===== config.mk =====
export PLATFORM = asap7
export DESIGN_NAME = adsr_nco_bank
export DESIGN_NICKNAME = d
export VERILOG_FILES = /design/src/rtl/adsr_nco_bank.sv
export SDC_FILE = /design/constraint.sdc
export NUM_CORES = 1
export LEC_CHECK = 0
export BUFFER_PORTS_ARGS = -buffer_cell BUFx4_ASAP7_75t_R
export CORE_UTILIZATION = 40
export CORNER = TC
export CTS_CLUSTER_DIAMETER = 30
export CTS_CLUSTER_SIZE = 40
export DETAILED_ROUTE_END_ITERATION = 6
export PLACE_DENSITY = 0.58
export SYNTH_ARGS = -nofsm -noshare
export SYNTH_HDL_FRONTEND = slang
export SYNTH_SLANG_ARGS = --single-unit

===== constraint.sdc =====
# times in ps, capacitances in fF
create_clock -name clk -period 695 [get_ports clk]
set_input_delay 69.5 -clock clk [delete_from_list [all_inputs] [get_ports clk]]
set_output_delay 69.5 -clock clk [all_outputs]
set_load 3 [all_outputs]

===== src/rtl/adsr_nco_bank.sv =====
// adsr_nco_bank: time-multiplexed bank of envelope NCOs.
// One sample_rate pulse sweeps every channel once: the channel's env_time is
// presented to an external step ROM, the returned step is added to the
// channel's phase, and the pre-update scale plus overflow flag are emitted.
//
// Optional build macro: ADSR_NCO_BANK_OVERRUN_EN enables the sticky overrun
// flag (sample_rate seen while a sweep is running). Without it overrun is 0.
//
// state | meaning
// ------+-------------------------------------------------------------
// IDLE  | waiting for sample_rate; no ROM address presented
// RUN   | presenting step_addr for channels 0..CHANNELS-1, one per clk
// DRAIN | last ROM read / update in flight, waiting for final env_dv
module adsr_nco_bank #(
  parameter int CHANNELS = 8,
  parameter int NCO_W    = 24,
  parameter int STEP_W   = 19,
  parameter int SCALE_W  = 7,
  parameter int TIME_W   = 7
) (
  input  logic                         clk,
  input  logic                         rst_n,
  input  logic                         sample_rate,
  input  logic [CHANNELS*TIME_W-1:0]   env_time,
  input  logic [CHANNELS-1:0]          ch_clr,
  input  logic [CHANNELS-1:0]          ch_oneshot,
  output logic [TIME_W-1:0]            step_addr,
  input  logic [STEP_W-1:0]            step_data,
  output logic [SCALE_W-1:0]           env_scale,
  output logic                         env_ovflow,
  output logic [$clog2(CHANNELS)-1:0]  env_ch,
  output logic                         env_dv,
  output logic                         busy,
  output logic                         overrun
);

  localparam int CH_W = $clog2(CHANNELS);
  localparam logic [CH_W-1:0] LAST_CH = CH_W'(CHANNELS - 1);

  typedef enum logic [1:0] {
    IDLE  = 2'd0,
    RUN   = 2'd1,
    DRAIN = 2'd2
  } state_t;

  state_t            state_q;
  state_t            state_d;
  logic [CH_W-1:0]   addr_ch_q;
  logic              upd_v_q;
  logic [CH_W-1:0]   upd_ch_q;

  logic [NCO_W-1:0]  phase_q [CHANNELS];
  logic [CHANNELS-1:0] done_q;

  logic [NCO_W-1:0]  cur_phase;
  logic              cur_done;
  logic [NCO_W:0]    sum;
  logic              carry;
  logic [NCO_W-1:0]  nxt_phase;
  logic              nxt_done;
  logic              nxt_ovf;

  // FSM state register
  always_ff @(posedge clk or negedge rst_n) begin
    if (!rst_n) state_q <= IDLE;
    else        state_q <= state_d;
  end

  // FSM next-state: leave DRAIN once the last channel's result is on the outputs
  always_comb begin
    state_d = state_q;
    case (state_q)
      IDLE:    if (sample_rate) state_d = RUN;
      RUN:     if (addr_ch_q == LAST_CH) state_d = DRAIN;
      DRAIN:   if (env_dv && (env_ch == LAST_CH)) state_d = IDLE;
      default: state_d = IDLE;
    endcase
  end

  assign busy = (state_q != IDLE);

  // Channel being addressed; parks on the last channel until the sweep ends
  always_ff @(posedge clk or negedge rst_n) begin
    if (!rst_n)                                       addr_ch_q <= '0;
    else if (state_q == IDLE)                         addr_ch_q <= '0;
    else if (state_q == RUN && addr_ch_q != LAST_CH)  addr_ch_q <= addr_ch_q + CH_W'(1);
  end

  // ROM address is only driven while a channel is being addressed
  always_comb begin
    step_addr = '0;
    if (state_q == RUN) step_addr = env_time[addr_ch_q*TIME_W +: TIME_W];
  end

  // One-clk delay to line the channel index up with the ROM read latency
  always_ff @(posedge clk or negedge rst_n) begin
    if (!rst_n) begin
      upd_v_q  <= 1'b0;
      upd_ch_q <= '0;
    end else begin
      upd_v_q  <= (state_q == RUN);
      upd_ch_q <= addr_ch_q;
    end
  end

  // Phase update rule; clear wins over carry, a finished one-shot holds
  always_comb begin
    cur_phase = phase_q[upd_ch_q];
    cur_done  = done_q[upd_ch_q];
    sum       = {1'b0, cur_phase} + {{(NCO_W + 1 - STEP_W){1'b0}}, step_data};
    carry     = sum[NCO_W];
    nxt_phase = sum[NCO_W-1:0];
    nxt_done  = 1'b0;
    nxt_ovf   = 1'b0;
    if (ch_clr[upd_ch_q]) begin
      nxt_phase = '0;
    end else if (ch_oneshot[upd_ch_q]) begin
      if (cur_done) begin
        nxt_phase = cur_phase;
        nxt_done  = 1'b1;
      end else if (carry) begin
        nxt_phase = '1;
        nxt_done  = 1'b1;
        nxt_ovf   = 1'b1;
      end
    end else if (carry) begin
      // free-run wraps to zero; done is dropped so a later one-shot restarts
      nxt_phase = '0;
      nxt_ovf   = 1'b1;
    end
  end

  // Per-channel phase/done storage
  always_ff @(posedge clk or negedge rst_n) begin
    if (!rst_n) begin
      for (int i = 0; i < CHANNELS; i++) phase_q[i] <= '0;
      done_q <= '0;
    end else if (upd_v_q) begin
      phase_q[upd_ch_q] <= nxt_phase;
      done_q[upd_ch_q]  <= nxt_done;
    end
  end

  // Registered result; scale/channel hold between strobes
  always_ff @(posedge clk or negedge rst_n) begin
    if (!rst_n) begin
      env_dv     <= 1'b0;
      env_ovflow <= 1'b0;
      env_ch     <= '0;
      env_scale  <= '0;
    end else begin
      env_dv     <= upd_v_q;
      env_ovflow <= upd_v_q & nxt_ovf;
      if (upd_v_q) begin
        env_ch    <= upd_ch_q;
        env_scale <= cur_phase[NCO_W-1 -: SCALE_W];
      end
    end
  end

`ifdef ADSR_NCO_BANK_OVERRUN_EN
  logic overrun_q;

  // Sticky: a pulse arriving mid-sweep is dropped, so flag it until reset
  always_ff @(posedge clk or negedge rst_n) begin
    if (!rst_n)                            overrun_q <= 1'b0;
    else if (sample_rate && busy)          overrun_q <= 1'b1;
  end

  assign overrun = overrun_q;
`else
  assign overrun = 1'b0;
`endif

endmodule


==> flow_metrics.env, run 1 <==
export IMPL_wl_per_cell_microns=2.862
export IMPL_tightest_slew_ps=235.4
export IMPL_syn_inst=1633
export IMPL_synth_area_top_cells="DFFASRHQNx1 38%, AO21x1 8.2%, NAND2x1 7.5%"
export IMPL_vias_per_cell=8.067
export IMPL_rr_worst_depth=13
export IMPL_dieArea_sq_um=643.9
export IMPL_rows=86
export IMPL_clk_pin_slew_ps=31
export IMPL_ctsHoldBuffers=1
export IMPL_layout_worst_path_cycle_share_pct=94.95
export IMPL_rsz0062_at_grt="no"
export IMPL_cts_setup_buffers=0
export IMPL_antenna_cells=0
export IMPL_syn_area_sq_um=218.6
export IMPL_die_w_microns=25.38
export IMPL_m4_length_microns=706
export IMPL_core_area_sq_um=541.7
export IMPL_clk_latency_ps=83
export IMPL_status="finished clean"
export IMPL_cp_arrival_ps=712
export IMPL_area_delta_synth_final_pct=10.27
export IMPL_grt_overflow=0
export IMPL_max_freq_ghz=1.515
export IMPL_max_stage_delay_ps=70
export IMPL_initial_core_util_pct=40.35
export IMPL_most_common_layout_cells="221 x DFFASRHQNx1, 221 x TIEHIx1, 204 x AO21x1"
export IMPL_num_io_pins=115
export IMPL_register_area_sq_um=83.78
export IMPL_drtAntennaViolNets=0
export IMPL_whs_ps=7.761
export IMPL_wl_m2_microns=2300
export IMPL_avgSynthCellArea_sq_um=0.1338
export IMPL_synth_top_cell_area_share_pct=38.33
export IMPL_port_buffers=113
export IMPL_nNetsFinal=1993
export IMPL_initialDrtViolationCount=470
export IMPL_die_h_microns=25.38
export IMPL_crit_end="phase_q[184]"
export IMPL_drcViolationCount=0
export IMPL_grt_pass1_vias=14410
export IMPL_hold_viol=0
export IMPL_slowest_stage="AO32x1"
export IMPL_grt_max_degree=90
export IMPL_synth_seq_area_share_pct=38.33
export IMPL_yosysWarningCount=1
export IMPL_vias=16690
export IMPL_path_max_fanout=63
export IMPL_cts_root_buf="BUFx8"
export IMPL_grtUsageTotal_pct=10.78
export IMPL_worstPathRequired_ps=747
export IMPL_cts_htree_levels=1
export IMPL_r2r_start="upd_ch_q[0]"
export IMPL_fin_util_pct=44.49
export IMPL_max_slew_margin_pct=26.43
export IMPL_dr_wl_m3_microns=2840
export IMPL_cp_end_kind="flip-flop"
export IMPL_cts_sinks=221
export IMPL_dp_hpwl_microns=4021
export IMPL_setup_violations=0
export IMPL_finClkSkew_ps=11.77
export IMPL_num_fill_cells=2771
export IMPL_multiInputGateArea_sq_um=117.8
export IMPL_min_path_type="in2async"
export IMPL_routed_wl_microns=5922
export IMPL_slew_violations=0
export IMPL_cp_startpoint="upd_ch_q[0]"
export IMPL_period_minus_slack_ps=659.9
export IMPL_cp_cell_sequence="BUFx6f > BUFx10 > NOR2x1 > AO21x1 > AO32x1 > OAI21x1 > AND2x2 > AND4x1 > AND4x2 > AO21x1 > NAND2x2 > AO32x1 > OAI22x1"
export IMPL_rr_endpoint="phase_q[184]"
export IMPL_cts_tree="built"
export IMPL_ff2ff_setup_slack_ps=35
export IMPL_ys_types=47
export IMPL_final_layout_size_suffix_gt1_share_pct=30.89
export IMPL_yosys_area_top_type="DFFASRHQNx1"
export IMPL_grt_first_pass_wirelength_microns=8687
export IMPL_highest_layer="M5"
export IMPL_cp_start_kind="flip-flop"
export IMPL_crit_type="reg2reg"
export IMPL_gp_congestion=0.5969
export IMPL_finalSetupTns_ps=0
export IMPL_cts_buffer_depth=3
export IMPL_firstDrtPassIters=4
export IMPL_drv_cap=0
export IMPL_synth_seq_cells=221
export IMPL_cts_buffers=9
export IMPL_cts_resized=0
-- critical path: cells and delay by family, from the launching register on --
kind            cells  cell delay [ps]
flops               1               62
simple gates        5              188
buf+inv             2               80
compound gates      6              237
-- state kept, by name (all words and copies together) (netlist names) --
signal	flops
upd_ch_q	3
phase_q	192
env_scale	7
upd_v_q	1
done_q	8
env_dv	1
addr_ch_q	3
env_ch	3
env_ovflow	1
state_q	2
-- Yosys cell counts, drive strengths merged --
| library cell | number |
|---|---|
| INV | 144 |
| OA221 | 1 |
| AND5 | 4 |
| OR2 | 29 |
| MAJ | 18 |
| NOR2 | 103 |
| TIELO | 1 |
| NAND3 | 2 |
| OA31 | 10 |
| XNOR2 | 15 |
| AO31 | 6 |
| TIEHI | 1 |
| NAND2 | 189 |
| AOI221 | 6 |
| NOR3 | 5 |
| AO211 | 4 |
| AO33 | 7 |
| AND4 | 21 |
| DFFASRHQN | 221 |
| AOI21 | 16 |
| BUF | 116 |
| FA | 1 |
| OAI21 | 17 |
| AO21 | 204 |
| AND3 | 38 |
| AO32 | 26 |
| AND2 | 113 |
| AO22 | 17 |
| OR4 | 8 |
| AOI211 | 3 |
| XOR2 | 9 |
| OA21 | 95 |
| OAI22 | 17 |
| AO221 | 15 |
| OA211 | 107 |
| OR3 | 44 |
-- layer usage --
| layer | vias up | track usage, % |
|---|---|---|
| M2 | 9549 | 26.69 |
| M7 | - | 0 |
| M1 | 5949 | - |
| M5 | 0 | 1.138 |
| M6 | 0 | 0 |
| M3 | 1118 | 21.67 |
| M4 | 75 | 3.007 |
-- stage by stage --
step / cell area [sq um] / instances / setup slack (ps)
detailed placement: 238.1 / 2058 / 68.36
floorplan: 228.2 / 1853 / 44.82
global placement: 238.1 / 2058 / 70.68
global route: 241.0 / 2069 / 23.77
finish: 241.0 / 2069 / 35.13
CTS: 241.0 / 2069 / 56.10
-- worst min path at each step --
stage                start            to  slack, ps  cells past startpoint
3_5_place_dp   phase_q[64]   phase_q[64]         58                      1
4_1_cts              rst_n  env_scale[3]         13                      2
2_1_floorplan        rst_n  addr_ch_q[0]         48                      0
5_1_grt              rst_n     env_ch[2]         11                      2
3_3_place_gp   phase_q[64]   phase_q[64]         57                      1
6_report             rst_n     env_ch[2]          8                      2
-- area by class of cell --
cell class | instances | share of cell area (%)
tap | 172 | 2.081
clock buffer | 9 | 1.016
tie | 222 | 4.029
inverter | 144 | 2.644
multi-input combinational | 1150 | 48.89
clock inverter | 1 | 0.1694
sequential | 221 | 34.76
timing repair buffer | 150 | 6.407
-- cells by family (layout without fill, tap and decap cells) --
| logic type | after synthesis | count (layout) | share of synthesized area, % |
|---|---|---|---|
| fa+ha+maj | 19 | 19 | 1.174 |
| xor+xnor | 24 | 24 | 1.761 |
| compound gates | 551 | 551 | 28.10 |
| simple gates | 556 | 556 | 22.87 |
| buf+inv | 260 | 304 | 7.718 |
| flops | 221 | 221 | 38.33 |
| other cells | 2 | 222 | 0.04002 |
Power of run 1 is not shown: default switching activity piles up to over one toggle a cycle in this logic, so the estimate is an artifact.
==> inputs of run 2 (changes only) <==
CORE_ASPECT_RATIO = 1.4   (was not set)
==> run 2 against run 1 <==
- utilization about the same
- count of clock-buffer cells in the layout unchanged
- wire length increased by 0.30%
- fmax decreased by 0.40%
- non-clock buffer count unchanged
- final cell count increased by 1.5%
- hold slack improved by 5.0 ps
- global-route usage about the same
- highest routed layer unchanged
==> flow_metrics.env, run 2 (synthesis gave the netlist of run 1 again) <==
export IMPL_wl_m2_microns=2135
export IMPL_dp_hpwl_microns=4076
export IMPL_drtAntennaViolNets=0
export IMPL_slew_violations=0
export IMPL_tightest_slew_ps=309.3
export IMPL_cp_start_kind="flip-flop"
export IMPL_rr_endpoint="phase_q[16]"
export IMPL_max_slew_margin_pct=3.342
export IMPL_most_common_layout_cells="221 x DFFASRHQNx1, 221 x TIEHIx1, 204 x AO21x1"
export IMPL_num_io_pins=115
export IMPL_cp_num_cells=13
export IMPL_antenna_cells=0
export IMPL_final_layout_size_suffix_gt1_share_pct=30.89
export IMPL_cts_root_buf="BUFx8"
export IMPL_ctsHoldBuffers=2
export IMPL_finalSetupTns_ps=0
export IMPL_grtUsageTotal_pct=10.83
export IMPL_dr_wl_m3_microns=3140
export IMPL_path_max_fanout=58
export IMPL_drcViolationCount=0
export IMPL_nNetsFinal=1993
export IMPL_finClkSkew_ps=11.78
export IMPL_crit_buf_inv=2
export IMPL_top_regs="phase_q: 192 flops, done_q: 8 flops, env_scale: 7 flops"
export IMPL_regMostFlops="phase_q"
export IMPL_cp_startpoint="upd_ch_q[0]"
export IMPL_setup_violations=0
export IMPL_cp_cell_sequence="BUFx6f > BUFx6f > NAND2x1 > OA211x2 > OR3x1 > AND4x1 > AND5x1 > OA21x2 > OR2x2 > AND2x2 > NAND2x2 > AO32x1 > OAI22x1"
export IMPL_crit_end="phase_q[16]"
export IMPL_die_h_microns=29.66
export IMPL_cts_sinks=221
export IMPL_drv_cap=0
export IMPL_cp_end_kind="flip-flop"
export IMPL_cp_arrival_ps=718
export IMPL_routed_wl_microns=5940
export IMPL_clk_latency_ps=83
export IMPL_rr_worst_depth=13
export IMPL_grt_max_degree=102
export IMPL_max_stage_delay_ps=71
export IMPL_hold_viol=0
export IMPL_max_freq_ghz=1.509
export IMPL_grt_overflow=0
export IMPL_cts_resized=0
export IMPL_cts_htree_levels=1
export IMPL_vias_per_cell=7.811
export IMPL_slowest_stage="DFFASRHQNx1"
export IMPL_initialDrtViolationCount=338
export IMPL_status="finished clean"
export IMPL_initial_core_util_pct=40.27
export IMPL_layout_worst_path_cycle_share_pct=95.32
export IMPL_vias=16410
export IMPL_cp_common_cell="BUFx6f"
export IMPL_rows=102
export IMPL_die_w_microns=21.76
export IMPL_wl_per_cell_microns=2.827
export IMPL_crit_type="reg2reg"
export IMPL_largest_register_ffs=192
export IMPL_period_minus_slack_ps=662.5
export IMPL_grt_pass1_vias=14520
export IMPL_m4_length_microns=527
export IMPL_grt_first_pass_wirelength_microns=8760
export IMPL_area_delta_synth_final_pct=10.58
export IMPL_path_delay_family="simple AND/OR/NAND/NOR gates"
export IMPL_min_path_type="in2async"
export IMPL_dieArea_sq_um=645.2
export IMPL_core_area_sq_um=542.8
export IMPL_ff2ff_setup_slack_ps=33
export IMPL_firstDrtPassIters=4
export IMPL_cts_buffers=9
export IMPL_worstPathRequired_ps=751
export IMPL_r2r_start="upd_ch_q[0]"
export IMPL_cts_setup_buffers=0
export IMPL_gp_congestion=0.5927
export IMPL_cts_buffer_depth=3
export IMPL_clk_pin_slew_ps=29
export IMPL_cts_tree="built"
export IMPL_rsz0062_at_grt="no"
export IMPL_port_buffers=113
[run 2: changes by cell type in the layout (fill, tap and decap cells not counted)]
cell | previous run | this run
BUFx10 | 2 | 0
BUFx2 | 1 | 2
BUFx3 | 27 | 28
[run 2: layer usage]
metal  vias up  GRT usage [%]  part of all wire, %
M1        5949              -                    -
M2        9396          24.57                   36
M3         972          24.14                   53
M4          94          1.747                  8.9
M5           0          1.809                  2.3
M6           0              0                    0
M7           -              0                    0
[run 2: per-stage QoR]
stage	hold slack, ps	setup WS, ps	area, sq um	std cells	util (%)
after CTS	24.94	50.95	241.7	2101	44.53
after global placement	57.13	62.12	238.7	2089	43.97
final	12.72	32.51	241.7	2101	44.53
after global routing	21.58	19.99	241.7	2101	44.53
after floorplan	48.34	44.82	228.2	1853	-
after detailed placement	57.39	56.87	238.7	2089	43.97
[run 2: worst register-to-register path: cells and delay by family (launching register included)]
family | cells | stage delay, ps
buf+inv | 2 | 80
simple gates | 7 | 310
compound gates | 4 | 181
flops | 1 | 71
[run 2: worst min path at each step]
stage,endpoint,slack (ps),cells after the start
6_report,phase_q[88],13,3
5_1_grt,phase_q[88],22,3
4_1_cts,state_q[0],25,2
3_5_place_dp,phase_q[112],57,1
3_3_place_gp,phase_q[160],57,1
2_1_floorplan,addr_ch_q[0],48,0
[run 2: layout make-up]
type                    instances  area (sq um)
fillers                      2802         301.1
multi-input cells            1150         117.8
flip-flops and latches        221         83.78
repair buffers                150         15.19
tie cells                     222         9.710
inverters                     144         6.371
well taps                     204         5.949
clock buffers                   9         2.449
clock inverters                 1        0.4082
Power of run 2 is left out for the same reason.
==> inputs of run 3 (changes only) <==
==> constraint.sdc (replaced) <==
# times in ps, capacitances in fF
create_clock -name clk -period 695 [get_ports clk]
set_input_delay 208.5 -clock clk [delete_from_list [all_inputs] [get_ports clk]]
set_output_delay 208.5 -clock clk [all_outputs]
set_load 3 [all_outputs]
==> run 3 against run 2 <==
- cell area is essentially flat
- largest cell class unchanged
- via count about the same
- final cell count hardly changed
- count of clock-buffer cells in the layout is the same
- clock skew shrank 0.14 ps
- die area unchanged
- flip-flop and latch count unchanged
- non-clock buffer count is 2 higher
- worst setup slack got worse by 1.4 ps
==> flow_metrics.env, run 3 (synthesis gave the netlist of run 1 again) <==
export IMPL_ff2ff_setup_slack_ps=31
export IMPL_firstDrtPassIters=4
export IMPL_rr_endpoint="phase_q[16]"
export IMPL_drtAntennaViolNets=0
export IMPL_num_fill_cells=2768
export IMPL_port_buffers=113
export IMPL_rsz0062_at_grt="no"
export IMPL_regMostFlops="phase_q"
export IMPL_cp_end_kind="flip-flop"
export IMPL_num_io_pins=115
export IMPL_min_path_type="reg2reg"
export IMPL_crit_buf_inv=2
export IMPL_path_max_fanout=37
export IMPL_top_regs="phase_q: 192 flops, done_q: 8 flops, env_scale: 7 flops"
export IMPL_max_slew_margin_pct=25.76
export IMPL_routed_wl_microns=5842
export IMPL_clk_pin_slew_ps=26
export IMPL_cts_htree_levels=1
export IMPL_hold_viol=0
export IMPL_holdPathEnd="phase_q[160]"
export IMPL_slowest_stage="DFFASRHQNx1"
export IMPL_drv_cap=0
export IMPL_cts_buffers=9
export IMPL_finClkSkew_ps=11.64
export IMPL_dp_hpwl_microns=4075
export IMPL_vias_per_cell=7.796
export IMPL_grtUsageTotal_pct=10.62
export IMPL_setup_violations=0
export IMPL_dieArea_sq_um=645.2
export IMPL_final_layout_size_suffix_gt1_share_pct=30.96
export IMPL_grt_pass1_vias=14630
export IMPL_vias=16400
export IMPL_grt_first_pass_wirelength_microns=8647
export IMPL_layout_worst_path_cycle_share_pct=95.52
export IMPL_fin_util_pct=44.55
export IMPL_gp_congestion=0.5865
export IMPL_cts_setup_buffers=0
export IMPL_grt_max_degree=96
export IMPL_cp_start_kind="flip-flop"
export IMPL_most_common_layout_cells="221 x DFFASRHQNx1, 221 x TIEHIx1, 204 x AO21x1"
export IMPL_period_minus_slack_ps=663.9
export IMPL_antenna_cells=0
export IMPL_die_h_microns=29.66
export IMPL_area_delta_synth_final_pct=10.65
export IMPL_path_delay_family="simple AND/OR/NAND/NOR gates"
export IMPL_r2r_start="upd_ch_q[0]"
export IMPL_dr_wl_m3_microns=3171
export IMPL_cts_buffer_depth=3
export IMPL_initial_core_util_pct=40.27
export IMPL_rows=102
export IMPL_finalSetupTns_ps=0
export IMPL_slew_violations=0
export IMPL_crit_type="reg2reg"
export IMPL_final_cells=2103
export IMPL_grt_overflow=0
export IMPL_die_w_microns=21.76
export IMPL_cts_sinks=221
export IMPL_min_delay_start="phase_q[160]"
export IMPL_cts_tree="built"
export IMPL_status="finished clean"
export IMPL_wl_m2_microns=2141
export IMPL_max_stage_delay_ps=71
export IMPL_largest_register_ffs=192
export IMPL_cp_arrival_ps=722
export IMPL_tightest_slew_ps=237.6
export IMPL_cts_resized=0
export IMPL_max_freq_ghz=1.506
export IMPL_worstPathRequired_ps=753
export IMPL_m4_length_microns=453
export IMPL_hold_path_depth=1
export IMPL_clk_latency_ps=83
export IMPL_nNetsFinal=1995
export IMPL_cp_cell_sequence="BUFx6f > BUFx3 > NAND2x1 > OA211x2 > OR3x1 > AND4x1 > AND5x1 > OA21x2 > OR2x2 > AND2x2 > NAND2x2 > AO32x1 > OAI22x1"
export IMPL_core_area_sq_um=542.8
export IMPL_initialDrtViolationCount=364
export IMPL_drcViolationCount=0
export IMPL_cts_root_buf="BUFx8"
export IMPL_ctsHoldBuffers=0
export IMPL_rr_worst_depth=13
export IMPL_place_inst=2093
export IMPL_wl_per_cell_microns=2.778
run 3: cell count changes in the layout (fill, tap and decap cells not counted):
cell and delta:
BUFx3 +6, BUFx10 +1, BUFx2 -2, BUFx6f -3
run 3: through the flow:
step / hold WS [ps] / area, sq um / setup slack (ps)
floorplan: 55.08 / 228.2 / 44.82
global placement: 57.29 / 239.0 / 38.11
detailed placement: 58.04 / 239.0 / 33.86
CTS: 57.12 / 241.8 / 45.24
global route: 58.04 / 241.8 / 13.66
finish: 57.02 / 241.8 / 31.14
run 3: per-layer routing:
metal | up-vias | global-route usage [%] | part of all wire [%]
M1 | 5953 | - | -
M2 | 9465 | 24.09 | 37
M3 | 925 | 24.15 | 54
M4 | 52 | 1.539 | 7.8
M5 | 0 | 1.267 | 1.3
M6 | 0 | 0 | 0
M7 | - | 0 | 0
run 3: area by class of cell:
cell class / instances / area (sq um) / share of cell area [%]
Clock buffer: 9 / 2.449 / 1.013
Timing Repair Buffer: 152 / 15.34 / 6.342
Tap cell: 204 / 5.949 / 2.460
Sequential cell: 221 / 83.78 / 34.64
Clock inverter: 1 / 0.4082 / 0.1688
Multi-Input combinational cell: 1150 / 117.8 / 48.73
Tie cell: 222 / 9.710 / 4.015
Inverter: 144 / 6.371 / 2.635
run 3: worst max-delay path by stage:
stage	from	endpoint	slack, ps	cells after the start
2_1_floorplan	upd_ch_q[0]	phase_q[114]	45	20
3_3_place_gp	step_data[0]	phase_q[95]	38	13
3_5_place_dp	step_data[0]	phase_q[71]	34	13
4_1_cts	upd_ch_q[0]	phase_q[23]	45	14
5_1_grt	upd_ch_q[0]	phase_q[16]	14	13
6_report	upd_ch_q[0]	phase_q[16]	31	13
Power of run 3 is left out for the same reason.
